===== src/rtl/reg_burst_pkg.sv =====
// Shared types and constants for the framed-command register burst master.
// Ports: none (package).
package reg_burst_pkg;

    typedef enum logic [2:0] {
        ST_IDLE,
        ST_TYPE,
        ST_ADDR,
        ST_WDATA,
        ST_RD_ISSUE,
        ST_RD_WAIT,
        ST_REPLY_STATUS,
        ST_REPLY_DATA
    } state_e;

    localparam logic [7:0] STATUS_OK      = 8'h5A;
    localparam logic [7:0] STATUS_BADTYPE = 8'hE1;

    // TYPE byte layout
    localparam int TYPE_WR_BIT  = 0;
    localparam int TYPE_INC_BIT = 1;
    localparam int TYPE_RSV_LSB = 2;
    localparam int TYPE_RSV_MSB = 3;
    localparam int TYPE_CNT_LSB = 4;
    localparam int TYPE_CNT_MSB = 7;

    localparam int MAX_BURST = 16;

endpackage


===== src/rtl/reg_burst_manager_timeout.sv =====
// Mid-frame idle counter: expire_o pulses when en_i has been held without
// clr_i for TIMEOUT cycles. Ports: clk, reset_n, clr_i, en_i, expire_o.
module reg_cmd_timeout #(
    parameter int TIMEOUT = 1024
) (
    input  logic clk,
    input  logic reset_n,
    input  logic clr_i,
    input  logic en_i,
    output logic expire_o
);

    if (TIMEOUT == 0) begin : g_off
        assign expire_o = 1'b0;
    end else begin : g_on
        localparam int CW = $clog2(TIMEOUT + 1);

        logic [CW-1:0] cnt_q;
        logic [CW-1:0] cnt_d;

        // A clear in the expiry cycle wins: the byte is accepted.
        assign expire_o = en_i && !clr_i && (cnt_q == CW'(TIMEOUT - 1));

        always_comb begin
            cnt_d = cnt_q;
            if (clr_i || !en_i || expire_o) begin
                cnt_d = '0;
            end else begin
                cnt_d = cnt_q + CW'(1);
            end
        end

        always_ff @(posedge clk or negedge reset_n) begin
            if (!reset_n) begin
                cnt_q <= '0;
            end else begin
                cnt_q <= cnt_d;
            end
        end
    end

endmodule


===== src/rtl/reg_burst_manager.sv =====
// Host-command register master: parses MAGIC/TYPE/ADDR/DATA byte frames and
// drives a split read/write register bus with bursts and status replies.
// Ports: clk, reset_n; cmd_wr/cmd_in (command bytes in);
// reply_out/reply_rdy/reply_ack/reply_end (reply bytes out);
// reg_addr/reg_wdata/reg_wr/reg_rd/reg_rdata (register bus);
// timeout_evt, cmd_dropped (event pulses).
module reg_burst_manager
    import reg_burst_pkg::*;
#(
    parameter int         ADDR_BYTES   = 2,
    parameter int         DATA_BYTES   = 4,
    parameter logic [7:0] MAGIC        = 8'hAA,
    parameter int         READ_LATENCY = 1,
    parameter int         TIMEOUT      = 1024
) (
    input  logic                    clk,
    input  logic                    reset_n,
    input  logic                    cmd_wr,
    input  logic [7:0]              cmd_in,
    output logic [7:0]              reply_out,
    output logic                    reply_rdy,
    input  logic                    reply_ack,
    output logic                    reply_end,
    output logic [8*ADDR_BYTES-1:0] reg_addr,
    output logic [8*DATA_BYTES-1:0] reg_wdata,
    output logic                    reg_wr,
    output logic                    reg_rd,
    input  logic [8*DATA_BYTES-1:0] reg_rdata,
    output logic                    timeout_evt,
    output logic                    cmd_dropped
);

    localparam int AW  = 8 * ADDR_BYTES;
    localparam int DW  = 8 * DATA_BYTES;
    localparam int ABW = (ADDR_BYTES > 1) ? $clog2(ADDR_BYTES) : 1;
    localparam int DBW = (DATA_BYTES > 1) ? $clog2(DATA_BYTES) : 1;
    localparam int LW  = (READ_LATENCY > 1) ? $clog2(READ_LATENCY) : 1;
    localparam int WCW = $clog2(MAX_BURST);

    state_e         state_q, state_d;
    logic           is_wr_q, is_wr_d;
    logic           inc_q, inc_d;
    logic           err_q, err_d;
    logic [WCW-1:0] cnt_q, cnt_d;
    logic [WCW-1:0] word_q, word_d;
    logic [ABW-1:0] abyte_q, abyte_d;
    logic [DBW-1:0] dbyte_q, dbyte_d;
    logic [LW-1:0]  lat_q, lat_d;
    logic [AW-1:0]  addr_q, addr_d;
    logic [DW-1:0]  wdata_q, wdata_d;
    logic [DW-1:0]  rdata_q, rdata_d;
    logic [7:0]     status_q, status_d;
    logic           wr_pulse_q, wr_pulse_d;
    logic           last_q, last_d;

    logic           tmo_en;
    logic           tmo_expire;
    logic [DW-1:0]  rd_shift;
    logic           last_byte;
    logic           last_word;

    // Once the final write word is captured, extra bytes are not part of
    // the frame and must not hold the frame open.
    assign tmo_en = (state_q == ST_TYPE) || (state_q == ST_ADDR) ||
                    ((state_q == ST_WDATA) && !last_q);

    reg_cmd_timeout #(
        .TIMEOUT (TIMEOUT)
    ) u_timeout (
        .clk      (clk),
        .reset_n  (reset_n),
        .clr_i    (cmd_wr),
        .en_i     (tmo_en),
        .expire_o (tmo_expire)
    );

    assign last_byte = (dbyte_q == DBW'(DATA_BYTES - 1));
    assign last_word = (word_q == cnt_q);

    always_comb begin
        state_d    = state_q;
        is_wr_d    = is_wr_q;
        inc_d      = inc_q;
        err_d      = err_q;
        cnt_d      = cnt_q;
        word_d     = word_q;
        abyte_d    = abyte_q;
        dbyte_d    = dbyte_q;
        lat_d      = lat_q;
        addr_d     = addr_q;
        wdata_d    = wdata_q;
        rdata_d    = rdata_q;
        status_d   = status_q;
        wr_pulse_d = 1'b0;
        last_d     = last_q;

        // Write auto-increment lands on the cycle after the strobe.
        if (wr_pulse_q && inc_q) begin
            addr_d = addr_q + AW'(1);
        end

        unique case (state_q)
            ST_IDLE: begin
                if (cmd_wr && (cmd_in == MAGIC)) begin
                    state_d = ST_TYPE;
                end
            end
            ST_TYPE: begin
                if (cmd_wr) begin
                    is_wr_d = cmd_in[TYPE_WR_BIT];
                    inc_d   = cmd_in[TYPE_INC_BIT];
                    cnt_d   = cmd_in[TYPE_CNT_MSB:TYPE_CNT_LSB];
                    word_d  = '0;
                    abyte_d = '0;
                    dbyte_d = '0;
                    last_d  = 1'b0;
                    if (cmd_in[TYPE_RSV_MSB:TYPE_RSV_LSB] != 2'b00) begin
                        err_d    = 1'b1;
                        status_d = STATUS_BADTYPE;
                        state_d  = ST_REPLY_STATUS;
                    end else begin
                        err_d    = 1'b0;
                        status_d = STATUS_OK;
                        state_d  = ST_ADDR;
                    end
                end else if (tmo_expire) begin
                    state_d = ST_IDLE;
                end
            end
            ST_ADDR: begin
                if (cmd_wr) begin
                    addr_d  = (addr_q >> 8) | (AW'(cmd_in) << (AW - 8));
                    abyte_d = abyte_q + ABW'(1);
                    if (abyte_q == ABW'(ADDR_BYTES - 1)) begin
                        state_d = is_wr_q ? ST_WDATA : ST_REPLY_STATUS;
                    end
                end else if (tmo_expire) begin
                    state_d = ST_IDLE;
                end
            end
            ST_WDATA: begin
                if (last_q) begin
                    // Final strobe is on the bus this cycle.
                    state_d = ST_REPLY_STATUS;
                end else if (cmd_wr) begin
                    wdata_d = (wdata_q >> 8) | (DW'(cmd_in) << (DW - 8));
                    dbyte_d = dbyte_q + DBW'(1);
                    if (last_byte) begin
                        dbyte_d    = '0;
                        wr_pulse_d = 1'b1;
                        if (last_word) begin
                            last_d = 1'b1;
                        end else begin
                            word_d = word_q + WCW'(1);
                        end
                    end
                end else if (tmo_expire) begin
                    state_d = ST_IDLE;
                end
            end
            ST_REPLY_STATUS: begin
                if (reply_ack) begin
                    state_d = (is_wr_q || err_q) ? ST_IDLE : ST_RD_ISSUE;
                end
            end
            ST_RD_ISSUE: begin
                lat_d   = '0;
                state_d = ST_RD_WAIT;
            end
            ST_RD_WAIT: begin
                if (lat_q == LW'(READ_LATENCY - 1)) begin
                    rdata_d = reg_rdata;
                    dbyte_d = '0;
                    state_d = ST_REPLY_DATA;
                end else begin
                    lat_d = lat_q + LW'(1);
                end
            end
            ST_REPLY_DATA: begin
                if (reply_ack) begin
                    dbyte_d = dbyte_q + DBW'(1);
                    if (last_byte) begin
                        dbyte_d = '0;
                        if (inc_q) begin
                            addr_d = addr_q + AW'(1);
                        end
                        if (last_word) begin
                            state_d = ST_IDLE;
                        end else begin
                            word_d  = word_q + WCW'(1);
                            state_d = ST_RD_ISSUE;
                        end
                    end
                end
            end
            default: state_d = ST_IDLE;
        endcase
    end

    always_ff @(posedge clk or negedge reset_n) begin
        if (!reset_n) begin
            state_q    <= ST_IDLE;
            is_wr_q    <= 1'b0;
            inc_q      <= 1'b0;
            err_q      <= 1'b0;
            cnt_q      <= '0;
            word_q     <= '0;
            abyte_q    <= '0;
            dbyte_q    <= '0;
            lat_q      <= '0;
            addr_q     <= '0;
            wdata_q    <= '0;
            rdata_q    <= '0;
            status_q   <= '0;
            wr_pulse_q <= 1'b0;
            last_q     <= 1'b0;
        end else begin
            state_q    <= state_d;
            is_wr_q    <= is_wr_d;
            inc_q      <= inc_d;
            err_q      <= err_d;
            cnt_q      <= cnt_d;
            word_q     <= word_d;
            abyte_q    <= abyte_d;
            dbyte_q    <= dbyte_d;
            lat_q      <= lat_d;
            addr_q     <= addr_d;
            wdata_q    <= wdata_d;
            rdata_q    <= rdata_d;
            status_q   <= status_d;
            wr_pulse_q <= wr_pulse_d;
            last_q     <= last_d;
        end
    end

    assign rd_shift = rdata_q >> {dbyte_q, 3'b000};

    always_comb begin
        reply_out = 8'h00;
        reply_rdy = 1'b0;
        reply_end = 1'b0;
        if (state_q == ST_REPLY_STATUS) begin
            reply_out = status_q;
            reply_rdy = 1'b1;
            reply_end = is_wr_q || err_q;
        end else if (state_q == ST_REPLY_DATA) begin
            reply_out = rd_shift[7:0];
            reply_rdy = 1'b1;
            reply_end = last_byte && last_word;
        end
    end

    assign reg_addr    = addr_q;
    assign reg_wdata   = wdata_q;
    assign reg_wr      = wr_pulse_q;
    assign reg_rd      = (state_q == ST_RD_ISSUE);
    assign timeout_evt = tmo_expire;
    assign cmd_dropped = cmd_wr &&
                         ((state_q == ST_REPLY_STATUS) ||
                          (state_q == ST_RD_ISSUE) ||
                          (state_q == ST_RD_WAIT) ||
                          (state_q == ST_REPLY_DATA));

endmodule


===== config.mk =====
export PLATFORM = asap7
export DESIGN_NAME = reg_burst_manager
export DESIGN_NICKNAME = d
export VERILOG_FILES = /design/src/rtl/reg_burst_pkg.sv /design/src/rtl/reg_burst_manager_timeout.sv /design/src/rtl/reg_burst_manager.sv
export SDC_FILE = /design/constraint.sdc
export NUM_CORES = 1
export LEC_CHECK = 0
export BUFFER_PORTS_ARGS = -buffer_cell BUFx4_ASAP7_75t_R
export CAP_MARGIN = 20
export CORE_ASPECT_RATIO = 1.75
export CORE_MARGIN = 1
export CORE_UTILIZATION = 56
export CORNER = BC
export CTS_CLUSTER_SIZE = 25
export DETAILED_ROUTE_END_ITERATION = 16
export GPL_ROUTABILITY_DRIVEN = 1
export PLACE_DENSITY_LB_ADDON = 0.05
export SETUP_SLACK_MARGIN = 2.0
export SLEW_MARGIN = 20
export SYNTH_ARGS = -nofsm -noshare
export SYNTH_HDL_FRONTEND = slang
export SYNTH_SLANG_ARGS = --single-unit
export TNS_END_PERCENT = 30

===== constraint.sdc =====
# times in ps, capacitances in fF
create_clock -name clk -period 230 [get_ports clk]
set_input_delay 11.5 -clock clk [delete_from_list [all_inputs] [get_ports clk]]
set_output_delay 11.5 -clock clk [all_outputs]
set_load 0.5 [all_outputs]

==> reports/qor_table.md <==
| Item | Reported | Unit |
|---|---|---|
| Buffers on Ports | 105 | - |
| Filler Cells Inserted | 729 | - |
| Final instance count without filler cells | 1079 | - |
| Slew Limit Fails | 0 | - |
| Final WS setup | 4.415 | ps |
| Worst min path class | in2reg | - |
| Most used DFF post-synth | DFFASRHQNx1_ASAP7_75t_R | - |
| Max Clock Skew | 4.860 | ps |
| Tightest slew margin relative to the limit | 0.3575 | - |
| CTS tree | built | - |
| GRT Residual Overflow | 0 | - |
| Root buf cell | BUFx4_ASAP7_75t_R | - |
| Wire length after detailed routing | 1971 | µm |
| Leakage power | 61.84 | nW |
| Max Cap Violations | 0 | - |
| Post-synthesis cell type with the largest combined area | DFFASRHQNx1_ASAP7_75t_R | - |
| Global-route wire length before repair | 3142 | µm |
| Vias | 6783 | - |
| R2r endpoint | rdata_q[17]$_DFFE_PN0P_ | - |
| Htree depth | 3 | - |
| Area of the mapped netlist | 87.32 | µm² |
| Arrival @ worst endpoint | 214 | ps |
| Maximum net fanout on the critical path | 17 | - |
| Remaining DRCs | 0 | - |
| Number of antenna repair diodes | 0 | - |
| Number of buffers on the longest clock path | 2 | - |
| Setup slack, reg-to-reg | 11 | ps |
| Final Critical Period | 225.6 | ps |
| Endpoints failing setup | 0 | - |
| Run status | completed | - |
| Area of combinational cells with multiple inputs | 38.86 | µm² |
| Drt wl/cell | 1.827 | µm |
| Synth Warn # | 1 | - |
| Global-route usage over all layers | 0.1139 | - |
| Power density over the cells | 33400 | mW/mm² |
| Tightest Pin Transition | 205.6 | ps |
| Initial standard-cell utilization of the core | 0.5737 | - |
| Die Footprint | 211.8 | µm² |
| Part of the cycle the worst path needs | 0.9808 | - |
| Post-synthesis area per instance | 0.1418 | µm² |
| Cell count after placement | 942 | - |
| Total negative slack for setup checks | 0 | ps |
| Synth top area cells | DFFASRHQNx1_ASAP7_75t_R (49%), AO21x1_ASAP7_75t_R (7.7%), NAND2x1_ASAP7_75t_R (4.8%) | - |
| Y dimension of the die | 18.52 | µm |
| Die extent in x | 11.44 | µm |
| Startpoint type of the worst setup path | flip-flop | - |
| CTS Sinks | 112 | - |
| CP required | 219 | ps |
| Count of cell types in the netlist | 31 | - |
| Hold path depth | 4 | - |
| Gpl congestion | 0.5626 | - |
| Detailed-route vias per instance | 6.286 | - |
| Crit path kind | reg2out | - |
| Final design utilization | 0.7806 | - |
| Router iterations before antenna repair | 4 | - |
| Most used cells in the layout excluding fill and tap cells | DFFASRHQNx1_ASAP7_75t_R (112), TIEHIx1_ASAP7_75t_R (112), BUFx4_ASAP7_75t_R (112) | - |
| Number of global-route vias before repair | 6479 | - |
| Detailed Place HPWL | 1327 | µm |
| Number of placed I/O pins | 106 | - |
| Share of flip-flops with an asynchronous set or reset after synthesis | 1.000 | - |
| First-iteration detailed-routing DRC count | 178 | - |
| Min Hold Slack | 2.392 | ps |
| Clock-pin slew on the worst setup and hold paths | 25 | ps |
| Layout cell share with drive strength beyond 1 | 0.4244 | - |
| Setup repair after global routing missed its margin | true | - |
| Layout Cell Area excl Fill | 118.8 | µm² |
| Post-synthesis register bit count | 112 | - |
| FF+latch area | 42.46 | µm² |
| Maximum number of pins on one net before global-route repair | 57 | - |
| Pre-CTS setup slack | 16.05 | ps |
| Layout overhead on the synthesized area | 36.07 | % |
| Worst hold path startpoint | cmd_in[6] | - |
| Number of CTS-inserted buffers | 9 | - |
| Worst hold path endpoint | reg_addr[14]$_DFF_PN0_ | - |
| Fraction of synthesized cell area taken by the top area cell type | 0.4862 | - |
| Post-route ant nets | 0 | - |
| Cell count of the worst reg-to-reg path | 7 | - |
| Max IR drop VDD | 12.36 | mV |
| Hold Fails Final Rpt | 0 | - |
| Total power draw | 3.968 | mW |
| DP Area | 106.2 | µm² |
| Latest clock arrival within the worst-skew pair | 52 | ps |
| Cell count after synthesis | 616 | - |
| Peak Freq | 4433 | MHz |
| Worst reg2reg path startpoint | state_q[0]$_DFFE_PN0P_ | - |
| Std-Cell Core Area | 152.2 | µm² |
| Part of the Yosys area used for sequential elements | 0.4862 | - |
| Row count | 60 | - |
| Worst Setup End Kind | output port | - |
| Final net count | 998 | - |
[layer usage]
| layer | GRT usage | part of all wire | up-vias | wire length (µm) |
|---|---|---|---|---|
| M1 | - | - | 2590 | - |
| M2 | 0.2188 | 0.30 | 3722 | 593 |
| M3 | 0.2787 | 0.58 | 418 | 1147 |
| M4 | 0.02417 | 0.091 | 53 | 179 |
| M5 | 0.02641 | 0.026 | 0 | 51 |
| M6 | 0 | 0 | 0 | 0 |
| M7 | 0 | 0 | - | 0 |
[state kept, by name (all words and copies together) (netlist names)]
signal                count
rdata_q                  32
reg_wdata                32
reg_addr                 16
u_timeout.g_on.cnt_q     11
cnt_q                     4
word_q                    4
state_q                   3
status_q                  3
dbyte_q                   2
abyte_q                   1
inc_q                     1
is_wr_q                   1
last_q                    1
reg_wr                    1
[Yosys cell counts, types with 14 or more instances]
master and number:
AND2x2_ASAP7_75t_R 47, BUFx2_ASAP7_75t_R 30, OR2x2_ASAP7_75t_R 14, AO21x1_ASAP7_75t_R 77, OAI21x1_ASAP7_75t_R 17, INVx1_ASAP7_75t_R 81, OA211x2_ASAP7_75t_R 14, DFFASRHQNx1_ASAP7_75t_R 112
OR3x1_ASAP7_75t_R 17, NOR2x1_ASAP7_75t_R 35, AND3x1_ASAP7_75t_R 18, OA21x2_ASAP7_75t_R 39, NAND2x1_ASAP7_75t_R 48
[report_power, final]
| part | switching [mW] | internal, mW | total, mW |
|---|---|---|---|
| registers | 0.240 | 1.15 | 1.39 |
| clock network | 0.271 | 0.150 | 0.422 |
| logic | 0.908 | 1.25 | 2.16 |
[cells by family after synthesis]
logic type | synth area share
flops | 0.4862
compound gates | 0.1999
other cells | 0.0005009
xor+xnor | 0.02939
buf+inv | 0.07163
simple gates | 0.2124
[worst max-delay path: stages (launching register included)]
cell and delay [ps]:
DFFASRHQNx1_ASAP7_75t_R 49, BUFx6f_ASAP7_75t_R 22, AND2x2_ASAP7_75t_R 19, OR4x1_ASAP7_75t_R 27, OR3x1_ASAP7_75t_R 24, INVx1_ASAP7_75t_R 9, BUFx4f_ASAP7_75t_R 12
[what timing repair did]
action	in CTS	in global routing
hold endpoints to repair	114	2
setup buffers	9	6
endpoints found under the setup margin	10	13
gates cloned	4	0
gates resized for setup	16	10
hold buffers	100	2
pin swaps	3	4
[worst max-delay path by stage]
stage | end | slack, ps | cells past startpoint | start
6_report | timeout_evt | 4 | 6 | state_q[0]$_DFFE_PN0P_
5_1_grt | timeout_evt | -3 | 5 | u_timeout.g_on.cnt_q[2]$_DFF_PN0_
4_1_cts | timeout_evt | 0.8 | 5 | u_timeout.g_on.cnt_q[2]$_DFF_PN0_
3_5_place_dp | reg_addr[12]$_DFF_PN0_ | 16 | 6 | state_q[0]$_DFFE_PN0P_
3_3_place_gp | reg_addr[4]$_DFF_PN0_ | 20 | 6 | state_q[0]$_DFFE_PN0P_
2_1_floorplan | reg_addr[15]$_DFF_PN0_ | 11 | 8 | state_q[0]$_DFFE_PN0P_
[layout make-up]
class / count / area share
Clock buffer: 10 / 0.009694
Clock inverter: 6 / 0.01276
Inverter: 81 / 0.03031
Multi-Input combinational cell: 388 / 0.3270
Sequential cell: 112 / 0.3573
Tap cell: 120 / 0.02945
Tie cell: 112 / 0.04123
Timing Repair Buffer: 250 / 0.1922
Power figures use the tool's default switching activity.
